## src/rtl/seq_mult_controller.sv

```systemverilog
// seq_mult_controller: LSB-first shift/add sequencer driving the right-shift stage of a shift-add multiplier
module seq_mult_controller #(
   parameter int WIDTH   = 16,
   parameter int TIMEOUT = 8
) (
   input  logic                     clk,
   input  logic                     reset,
   input  logic                     start,
   input  logic [WIDTH-1:0]         multiplier,
   input  logic                     shift_done,
   output logic                     ready,
   output logic                     load,
   output logic                     shift,
   output logic                     add_shift,
   output logic [$clog2(WIDTH)-1:0] iter,
   output logic                     done,
   output logic                     error
);
   localparam int IW = $clog2(WIDTH);
   localparam int TW = $clog2(TIMEOUT + 1);
   localparam logic [IW-1:0] LAST_ITER = IW'(WIDTH - 1);
   localparam logic [TW-1:0] LAST_WAIT = TW'(TIMEOUT - 1);
   typedef enum logic [2:0] {IDLE, LOAD, ISSUE, WAIT, DONE} state_t;
   state_t           state;
   logic [WIDTH-1:0] mreg;
   logic [TW-1:0]    tcnt;
   // state machine; every output is registered and set on the transition into the state that owns it
   always_ff @(posedge clk) begin
      if (reset) begin
         state     <= IDLE;
         mreg      <= '0;
         iter      <= '0;
         tcnt      <= '0;
         ready     <= 1'b1;
         load      <= 1'b0;
         shift     <= 1'b0;
         add_shift <= 1'b0;
         done      <= 1'b0;
         error     <= 1'b0;
      end else begin
         ready     <= 1'b0;
         load      <= 1'b0;
         shift     <= 1'b0;
         add_shift <= 1'b0;
         done      <= 1'b0;
         case (state)
            IDLE: begin
               if (start) begin
                  mreg  <= multiplier;
                  iter  <= '0;
                  error <= 1'b0;
                  load  <= 1'b1;
                  state <= LOAD;
               end else begin
                  ready <= 1'b1;
               end
            end
            LOAD: begin
               add_shift <= mreg[0];
               shift     <= ~mreg[0];
               state     <= ISSUE;
            end
            ISSUE: begin
               tcnt  <= '0;
               state <= WAIT;
            end
            WAIT: begin
               if (shift_done) begin
                  mreg <= mreg >> 1;
                  if (iter == LAST_ITER) begin
                     done  <= 1'b1;
                     state <= DONE;
                  end else begin
                     iter      <= iter + 1'b1;
                     add_shift <= mreg[1];
                     shift     <= ~mreg[1];
                     state     <= ISSUE;
                  end
               end else if (tcnt == LAST_WAIT) begin
                  error <= 1'b1;
                  ready <= 1'b1;
                  state <= IDLE;
               end else begin
                  tcnt <= tcnt + 1'b1;
               end
            end
            DONE: begin
               ready <= 1'b1;
               state <= IDLE;
            end
            default: begin
               ready <= 1'b1;
               state <= IDLE;
            end
         endcase
      end
   end
endmodule

```

## config.mk

```make
export PLATFORM = asap7
export DESIGN_NAME = seq_mult_controller
export DESIGN_NICKNAME = d
export VERILOG_FILES = /design/src/rtl/seq_mult_controller.sv
export SDC_FILE = /design/constraint.sdc
export NUM_CORES = 1
export LEC_CHECK = 0
export ABC_AREA = 1
export BUFFER_PORTS_ARGS = -buffer_cell BUFx4_ASAP7_75t_R
export CORE_ASPECT_RATIO = 1.25
export CORE_MARGIN = 2
export CORE_UTILIZATION = 62
export CORNER = WC
export DETAILED_ROUTE_END_ITERATION = 8
export MAX_ROUTING_LAYER = M5
export PLACE_DENSITY = 0.84
export SYNTH_ARGS = -nofsm -noshare
export SYNTH_HDL_FRONTEND = slang
export SYNTH_SLANG_ARGS = --single-unit
```

## constraint.sdc

```tcl
# times in ps, capacitances in fF
create_clock -name clk -period 610 [get_ports clk]
set_input_delay 122 -clock clk [delete_from_list [all_inputs] [get_ports clk]]
set_output_delay 122 -clock clk [all_outputs]
set_load 0.5 [all_outputs]
```

==> results of run 1 <==
-- registers in the layout, summed over array words and instances, names as in the netlist --
register,cells
iter,4
error,1
add_shift,1
load,1
mreg,16
shift,1
tcnt,4
done,1
state,3
ready,1
-- power by group --
group	total (W)	internal [W]	switching [W]
clock	0.0000260	0.0000102	0.0000158
combinational	0.0000323	0.0000132	0.0000188
sequential	0.0000607	0.0000567	0.00000397
-- layer usage --
layer / global-route usage, % / wire length, µm / vias up
M7: - / 0 / -
M3: 9.27 / 205 / 64
M5: 1.90 / 21 / 0
M2: 9.99 / 157 / 887
M1: - / - / 753
M4: 2.11 / 40 / 16
M6: - / 0 / 0
-- cell usage in the layout (no fill, tap or decap), drive strengths merged --
cell and instances:
NAND2 26, AND3 6, AOI21 12, AND2 1, OAI21 22, OR3 3, XNOR2 1, OR4 1
DFFHQN 33, OA21 2, NOR3 4, INV 24, BUF 38, AO21 18, NAND3 7, NOR2 46
OAI22 1, AND4 1
-- cell families after synthesis --
logic type,count (synthesis)
and+or+nand+nor,95
AOI/OAI and AO/OA,55
buffers and inverters,34
DFF,33
xor gates and xnor gates,1
-- worst min-delay path by stage --
stage,end,slack [ps],cells after the start
2_1_floorplan,error$_SDFFE_PP0P_,75,1
3_5_place_dp,error$_SDFFE_PP0P_,78,1
6_report,error$_SDFFE_PP0P_,76,1
4_1_cts,error$_SDFFE_PP0P_,78,1
3_3_place_gp,error$_SDFFE_PP0P_,77,1
5_1_grt,error$_SDFFE_PP0P_,79,1
-- per-stage QoR --
stage	instance area [µm²]	hold slack, ps	total power [W]	worst slack (ps)	cells
finish	32.1	76.4	0.000119	141	300
CTS	32.1	77.5	0.000120	144	300
global placement	31.6	77.1	0.0000950	153	292
detailed placement	31.6	77.9	0.0000954	145	292
global route	32.1	79.5	0.000124	122	300
floorplan	28.4	74.9	0.0000924	250	218
-- critical path: stages (launching register included) --
cell and delay, ps:
DFFHQNx1 135, INVx2 51, NAND2x2 131, BUFx2 75, OAI21x1 18, NOR2x1 26, NOR2x2 24
-- cell type report --
cell class / count / area, µm²
Sequential cell: 33 / 9.62
Timing Repair Buffer: 30 / 3.03
Multi-Input combinational cell: 151 / 16.2
Clock buffer: 8 / 0.583
Inverter: 24 / 1.12
Fill cell: 250 / 11.5
Tap cell: 54 / 1.57
==> key figures, run 1 <==
Place
  • Port buffer count: 29
  • Final Wtd Congestion: 0.533
  • DP HPWL: 346 µm

Clocking
  • PostCTS Resize Cnt: 0
  • Worst-path clk slew: 45 ps
  • Root buffer cell: BUFx2
  • CTS tree: done
  • Post-CTS Setup Inserts: 0
  • Skew-Pair Late Insertion Delay: 75 ps
  • Clock sinks: 33
  • Cts hold-fix bufs: 0
  • Clk buf depth: 2
  • H-tree depth: 2
  • Total CTS buffers: 5

Synth
  • Synthesized cell area: 28.4 µm²
  • XOR/XNOR Fraction of Synth Area: 0.565%
  • Area share of the largest cell type after synthesis: 33.9%
  • Post-synthesis adder-cell area fraction: 0%
  • Largest cells by area after synthesis: DFFHQNx1, NOR2x1, OAI21x1
  • Number of synthesized register bits: 33
  • YS warnings: 1
  • Post-synth cell types: 25
  • Top FF cell, synth: DFFHQNx1
  • Ys async rst share: 0%
  • Simple-gate portion of the synthesized area: 35.8%
  • Cell count after synthesis: 218
  • Top-count cell post-synth: DFFHQNx1
  • Synth Net Count: 238
  • Register area share after synthesis: 33.9%
  • Syn avg cell area: 0.130 µm²
  • Leading area contributor after synthesis: DFFHQNx1
  • Largest family of logic cells by synthesized area: simple AND/OR/NAND/NOR gates
  • Top cells by count, synth: DFFHQNx1, NOR2x1, NAND2x1
  • Compound-gate portion of the synthesized area: 20.7%

Worst setup path
  • Path depth of the worst reg2reg path: 6
  • R2R Setup Slk: 141 ps
  • Critical Path Start: state[1]$_SDFFE_PP0P_
  • RR Endpoint: mreg[9]$_SDFFE_PP0P_
  • Worst r2r src: state[1]$_SDFFE_PP0P_
  • Crit start category: flip-flop
  • Worst path arrival time: 545 ps
  • Crit path capture: mreg[9]$_SDFFE_PP0P_
  • Required time worst endpoint: 687 ps
  • Crit end category: flip-flop
  • CP max FO: 32
  • Worst Setup Path Type: reg -> reg

Global routing
  • Largest net degree at the start of global routing: 33
  • Global-route wire length before repair: 722 µm
  • Tot GR Track Use: 6.21%
  • Vias in the first global route: 1710
  • GR Overflow Total: 0

STA
  • Setup violators final: 0
  • Final Hold Viols: 0
  • Maximum clock rate: 2130 MHz
  • RSZ-0062 raised after global routing: no
  • Worst slew margin relative to its limit: 18.2%
  • Final Cycle Share: 76.8%
  • Pins over their slew limit: 0
  • Setup Skew: 7.59 ps
  • Worst slew pin tran: 262 ps
  • Setup total negative slack: 0 ps
  • Final min period: 469 ps

Flow run
  • Max-Cap Viols: 0

Die
  • Total die area: 116 µm²
  • I/O Pins: 30
  • Row Count: 27
  • Die Y: 11.6 µm
  • Core box area: 43.7 µm²
  • Die width: 10.1 µm
  • Starting density of the core: 65.0%

Hold path
  • HP Class: reg -> reg
  • Startpoint of the worst hold path: error$_SDFFE_PP0P_

Pwr
  • Leakage dissipation: 367 nW
  • PD cells: 3700 mW/mm²
  • Max rail drop VDD: 1020 µV

Drt
  • Final ANT Viol Nets: 0
  • Drc violations: 0
  • Vias: 1720
  • Post-Route WL: 425 µm
  • Via density: 5.73
  • Initial drt markers: 31
  • WL/cell: 1.42 µm
  • TritonRoute pass-1 iters: 2

Cells and area
  • Share of layout cells above drive strength 1: 26.0%
  • Post-layout util: 73.6%
  • # nets final: 265
  • Synth-to-Final Area Change: 13.2%
  • Diodes inserted: 0

Outcome
  • Outcome: completed
Note: power is estimated with default switching activity, not from simulation.
==> inputs of run 2 (changes only) <==
Settings changed: CORE_UTILIZATION 62 to 52, PLACE_DENSITY 0.84 to 0.75.
Clock period 610 ps to 430 ps, I/O delays scaled along.
==> key figures, run 2 (synthesis results as in run 1) <==
Global routing
  • Vias in the first global route: 1810 (+5.8%)
  • Largest net degree at the start of global routing: 33 (unchanged)
  • GR Overflow Total: 0 (unchanged)
  • Global-route wire length before repair: 794 µm (+10%)
  • Tot GR Track Use: 6.16% (-0.049 points)

STA
  • Final min period: 398 ps (-70.1 ps)
  • Maximum clock rate: 2510 MHz (+18%)
  • Pins over their slew limit: 0 (unchanged)
  • Final Hold Viols: 0 (unchanged)
  • Hold_ws: 50.8 ps (-25.7 ps)
  • Setup total negative slack: 0 ps (unchanged)
  • Worst slew pin tran: 149 ps (-112 ps)
  • Final Cycle Share: 92.6% (+16 points)
  • Setup Skew: 6.57 ps (-1.02 ps)
  • Setup violators final: 0 (unchanged)
  • RSZ-0062 raised after global routing: no
  • Worst slew margin relative to its limit: 53.3% (+35 points)

Cells and area
  • Biggest register: mreg
  • Diodes inserted: 0 (unchanged)
  • Most common cell after layout, fill and taps aside: DFFHQNx1
  • Most frequent cells in the layout: DFFHQNx1, NOR2x1, BUFx4, NAND2x1, OAI21x1
  • Share of layout cells above drive strength 1: 26.6% (+0.60 points)
  • Fill cell count: 302 (+21%)
  • # nets final: 268 (+1.1%)
  • Top flop regs: mreg: 16 flops, iter: 4 flops, tcnt: 4 flops
  • Max reg flops: 16 (unchanged)
  • Synth-to-Final Area Change: 15.2%

Worst setup path
  • Critical path's top delay family: simple AND/OR/NAND/NOR gates
  • Worst r2r src: state[2]$_SDFFE_PP0P_
  • Buf/Inv on CP: 2 (unchanged)
  • Path depth of the worst reg2reg path: 8 (+2)
  • CP max FO: 14 (-56%)
  • RR Endpoint: mreg[8]$_SDFFE_PP0P_
  • Crit start category: flip-flop
  • Slowest Stage Delay on Critical Path: 126 ps (-9 ps)
  • Required time worst endpoint: 485 ps (-202 ps)
  • R2R Setup Slk: 32 ps (-110 ps)
  • Worst path arrival time: 453 ps (-92 ps)
  • Crit end category: flip-flop
  • Crit-path slowest cell: DFFHQNx1
  • Cell mode on critical path: NOR2x2
  • Worst Setup Path Type: reg -> reg
  • CP Cell Sequence: INVx4 -> NOR2x2 -> NAND2x2 -> BUFx6f -> NAND2x1 -> OAI21x1 -> NOR2x1 -> NOR2x2

Hold path
  • Hold path depth: 2 (+1)
  • Hold Path Sink: state[2]$_SDFFE_PP0P_
  • HP Class: in -> reg
  • Startpoint of the worst hold path: shift_done

Drt
  • Via density: 5.60 (-2.3%)
  • Vias: 1726 (+0.35%)
  • WL/cell: 1.49 µm (+5.0%)
  • Initial drt markers: 54 (+74%)
  • Final ANT Viol Nets: 0 (unchanged)
  • TritonRoute pass-1 iters: 2 (unchanged)
  • Drc violations: 0 (unchanged)
  • Post-Route WL: 458 µm (+7.8%)

Clocking
  • Post-CTS Setup Inserts: 0 (unchanged)
  • Clock sinks: 33 (unchanged)
  • Worst-path clk slew: 47 ps (+2 ps)
  • Cts hold-fix bufs: 0 (unchanged)
  • Root buffer cell: BUFx2
  • Clk buf depth: 2 (unchanged)
  • CTS tree: done
  • Skew-Pair Late Insertion Delay: 76 ps (about the same)
  • H-tree depth: 2 (unchanged)
  • PostCTS Resize Cnt: 0 (unchanged)
  • Total CTS buffers: 5 (unchanged)

Pwr
  • PD cells: 5220 mW/mm² (+41%)
  • Max rail drop VDD: 1330 µV (+31%)
  • Leakage dissipation: 378 nW (+3.0%)

Die
  • Core box area: 52.9 µm² (+21%)
  • Die Y: 12.3 µm (+6.0%)
  • I/O Pins: 30 (unchanged)
  • Row Count: 30 (+11%)
  • Starting density of the core: 53.7% (-11 points)
  • Die width: 10.6 µm (+5.5%)
  • Total die area: 130 µm² (+12%)

Place
  • DP HPWL: 371 µm (+7.2%)
  • Final Wtd Congestion: 0.580 (+8.9%)
  • Port buffer count: 29 (unchanged)

Flow run
  • Max-Cap Viols: 0 (unchanged)

Outcome
  • Outcome: completed
-- run 2: area by class of cell --
type	count	area, µm²	area share [%]
clock buffers	7	0.554	1.69
inverters	24	1.12	3.43
multi-input cells	151	16.2	49.5
flip-flops and latches	33	9.62	29.4
well taps	60	1.75	5.35
repair buffers	33	3.47	10.6
-- run 2: worst max path at each step --
stage	from	endpoint	slack [ps]	cells past startpoint
after CTS	state[2]$_SDFFE_PP0P_	mreg[14]$_SDFFE_PP0P_	33	8
after detailed placement	state[2]$_SDFFE_PP0P_	mreg[0]$_SDFFE_PP0P_	40	8
final	state[2]$_SDFFE_PP0P_	mreg[8]$_SDFFE_PP0P_	32	8
after floorplan	state[2]$_SDFFE_PP0P_	mreg[0]$_SDFFE_PP0P_	70	8
after global routing	state[2]$_SDFFE_PP0P_	mreg[14]$_SDFFE_PP0P_	14	8
after global placement	state[2]$_SDFFE_PP0P_	mreg[0]$_SDFFE_PP0P_	45	8
-- run 2: where the power goes --
part | switching, W | internal [W] | leakage (nW)
logic | 0.0000274 | 0.0000197 | 282
registers | 0.00000531 | 0.0000804 | 88.9
clock network | 0.0000232 | 0.0000143 | 7.54
total | 0.0000559 | 0.000114 | 378
-- run 2: metrics by stage --
step                util [%]  setup WS [ps]  instance area, µm²  instances  power, W
floorplan                  -           70.4                28.4        218  0.000131
global placement        60.8           45.4                32.2        301  0.000136
detailed placement      60.8           39.6                32.2        301  0.000137
CTS                     61.8           32.5                32.7        308  0.000172
global route            61.8           14.4                32.7        308  0.000177
finish                  61.8           31.6                32.7        308  0.000171
-- run 2: per-layer routing --
layer	part of all wire, %	routed length [µm]	up-vias	GRT usage, %
M1	-	-	758	-
M2	35	160	893	8.87
M3	52	239	55	9.84
M4	6.3	29	20	2.10
M5	6.3	29	0	2.18
M6	0	0	0	-
M7	0	0	-	-
==> inputs of run 3 (changes only) <==
Settings changed: CORE_ASPECT_RATIO 1.25 to unset.
==> key figures, run 3 (synthesis results as in run 1) <==
Worst setup path
  • CP max FO: 33 (+19)
  • Critical path's top delay family: simple AND/OR/NAND/NOR gates
  • R2R Setup Slk: 32 ps (about the same)
  • CP Cell Sequence: INVx4 -> NOR2x2 -> NAND2x2 -> BUFx6f -> NAND2x1 -> OAI21x1 -> NOR2x1 -> NOR2x2
  • Crit start category: flip-flop
  • Required time worst endpoint: 483 ps (-2 ps)
  • Path depth of the worst reg2reg path: 8 (unchanged)
  • Worst r2r src: state[2]$_SDFFE_PP0P_
  • Buf/Inv on CP: 2 (unchanged)
  • Crit end category: flip-flop
  • Slowest Stage Delay on Critical Path: 125 ps (about the same)
  • Worst Setup Path Type: reg -> reg
  • RR Endpoint: mreg[8]$_SDFFE_PP0P_
  • Cell mode on critical path: NOR2x2
  • Crit-path slowest cell: DFFHQNx1
  • Worst path arrival time: 451 ps (-3 ps)

STA
  • Setup total negative slack: 0 ps (unchanged)
  • Worst slew pin tran: 156 ps (+6.48 ps)
  • Maximum clock rate: 2520 MHz (+0.19%)
  • Setup violators final: 0 (unchanged)
  • Hold_ws: 52.2 ps (+1.42 ps)
  • Final Cycle Share: 92.5% (-0.17 points)
  • Final min period: 398 ps (-0.747 ps)
  • Setup Skew: 6.31 ps (-0.261 ps)
  • Worst slew margin relative to its limit: 51.3% (-2.0 points)
  • Final Hold Viols: 0 (unchanged)
  • Pins over their slew limit: 0 (unchanged)
  • RSZ-0062 raised after global routing: no

Die
  • Die width: 11.4 µm (+7.4%)
  • Core box area: 51.2 µm² (-3.3%)
  • Row Count: 26 (-13%)
  • Total die area: 130 µm² (-0.29%)
  • Die Y: 11.4 µm (-7.1%)
  • Starting density of the core: 55.5% (+1.8 points)
  • I/O Pins: 30 (unchanged)

Cells and area
  • Most common cell after layout, fill and taps aside: DFFHQNx1
  • Top flop regs: mreg: 16 flops, iter: 4 flops, tcnt: 4 flops
  • Share of layout cells above drive strength 1: 26.9% (+0.29 points)
  • # nets final: 268 (unchanged)
  • Final Non-Filler Cells: 301 (-2.3%)
  • Biggest register: mreg
  • Most frequent cells in the layout: DFFHQNx1, NOR2x1, BUFx4, NAND2x1, OAI21x1
  • Max reg flops: 16 (unchanged)
  • Diodes inserted: 0 (unchanged)
  • Synth-to-Final Area Change: 14.3%
  • Final instance area: 32.5 µm² (-0.85%)
  • Post-layout util: 63.4% (+1.6 points)

Pwr
  • Switch share: 32.3% (-0.43 points)
  • Max rail drop VDD: 1250 µV (-6.1%)
  • PD cells: 5230 mW/mm² (+0.27%)
  • Clock share of power: 21.7% (-0.3 points)
  • Internal power: 0.000115 W (about the same)
  • Sw Pwr: 0.0000548 W (-1.9%)
  • Leakage dissipation: 375 nW (-0.87%)
  • Reg power frac: 50.3% (about the same)
  • Part of the power in combinational logic: 28.0% (+0.3 points)

Global routing
  • Largest net degree at the start of global routing: 34 (+3.0%)
  • Global-route wire length before repair: 748 µm (-5.8%)
  • GR Overflow Total: 0 (unchanged)
  • Tot GR Track Use: 5.82% (-0.34 points)
  • Vias in the first global route: 1722 (-4.9%)

Drt
  • Initial drt markers: 11 (-80%)
  • Post-Route WL: 433 µm (-5.5%)
  • Drc violations: 0 (unchanged)
  • Via density: 5.97 (+6.5%)
  • Vias: 1797 (+4.1%)
  • Final ANT Viol Nets: 0 (unchanged)
  • TritonRoute pass-1 iters: 2 (unchanged)
  • WL/cell: 1.44 µm (-3.3%)

Place
  • Final Wtd Congestion: 0.586 (+1.1%)
  • Post-DP Area: 31.9 µm² (-0.95%)
  • DP HPWL: 341 µm (-8.0%)
  • DP Cell Count: 293 (-2.7%)
  • Port buffer count: 29 (unchanged)

Clocking
  • Cts hold-fix bufs: 0 (unchanged)
  • PostCTS Resize Cnt: 0 (unchanged)
  • Clk buf depth: 2 (unchanged)
  • Worst-path clk slew: 46 ps (about the same)
  • Clock sinks: 33 (unchanged)
  • Post-CTS Setup Inserts: 0 (unchanged)
  • Skew-Pair Late Insertion Delay: 74 ps (-2 ps)
  • Total CTS buffers: 5 (unchanged)
  • Root buffer cell: BUFx2
  • CTS tree: done
  • H-tree depth: 2 (unchanged)

Hold path
  • Hold path depth: 2 (unchanged)
  • Hold Path Sink: state[2]$_SDFFE_PP0P_
  • Startpoint of the worst hold path: shift_done
  • HP Class: in -> reg

Flow run
  • Max-Cap Viols: 0 (unchanged)

Outcome
  • Outcome: completed
[run 3: cell types whose count changed in the layout (fill, tap and decap cells not counted)]
cell / previous run / this run
BUFx4f: 1 / 0
BUFx6f: 3 / 2
BUFx2: 7 / 10
[run 3: power groups by stage]
stage	Combinational (W)	Clock, W	Sequential, W
floorplan	0.0000432	0	0.0000877
global placement	0.0000476	0	0.0000884
detailed placement	0.0000478	0	0.0000884
CTS	0.0000480	0.0000376	0.0000854
global route	0.0000502	0.0000398	0.0000857
finish	0.0000475	0.0000369	0.0000853
[run 3: how the worst max path moves through the flow]
stage	slack, ps	endpoint	depth (start not counted)	from
6_report	32	mreg[8]$_SDFFE_PP0P_	8	state[2]$_SDFFE_PP0P_
5_1_grt	19	mreg[2]$_SDFFE_PP0P_	8	state[2]$_SDFFE_PP0P_
4_1_cts	39	mreg[0]$_SDFFE_PP0P_	8	state[2]$_SDFFE_PP0P_
3_5_place_dp	45	mreg[0]$_SDFFE_PP0P_	8	state[2]$_SDFFE_PP0P_
3_3_place_gp	49	mreg[8]$_SDFFE_PP0P_	8	state[2]$_SDFFE_PP0P_
2_1_floorplan	70	mreg[0]$_SDFFE_PP0P_	8	state[2]$_SDFFE_PP0P_
[run 3: stage by stage]
| step | setup slack, ps | total power [W] |
|---|---|---|
| after floorplan | 70.4 | 0.000131 |
| after global placement | 48.7 | 0.000136 |
| after detailed placement | 45.5 | 0.000136 |
| after CTS | 38.5 | 0.000171 |
| after global routing | 19.2 | 0.000176 |
| final | 32.4 | 0.000170 |
[run 3: area by class of cell]
type / instances / area [µm²]
fill: 279 / 18.7
inverter: 24 / 1.12
multi-input combinational: 151 / 16.2
clock buffer: 8 / 0.583
tap: 52 / 1.52
timing repair buffer: 33 / 3.40
sequential: 33 / 9.62
[run 3: routing by layer]
| metal | track usage, % | wire length [µm] | share of wire [%] |
|---|---|---|---|
| M3 | 7.77 | 189 | 44 |
| M6 | - | 0 | 0 |
| M5 | 1.40 | 16 | 3.7 |
| M2 | 10.3 | 181 | 42 |
| M7 | - | 0 | 0 |
| M4 | 2.47 | 46 | 11 |
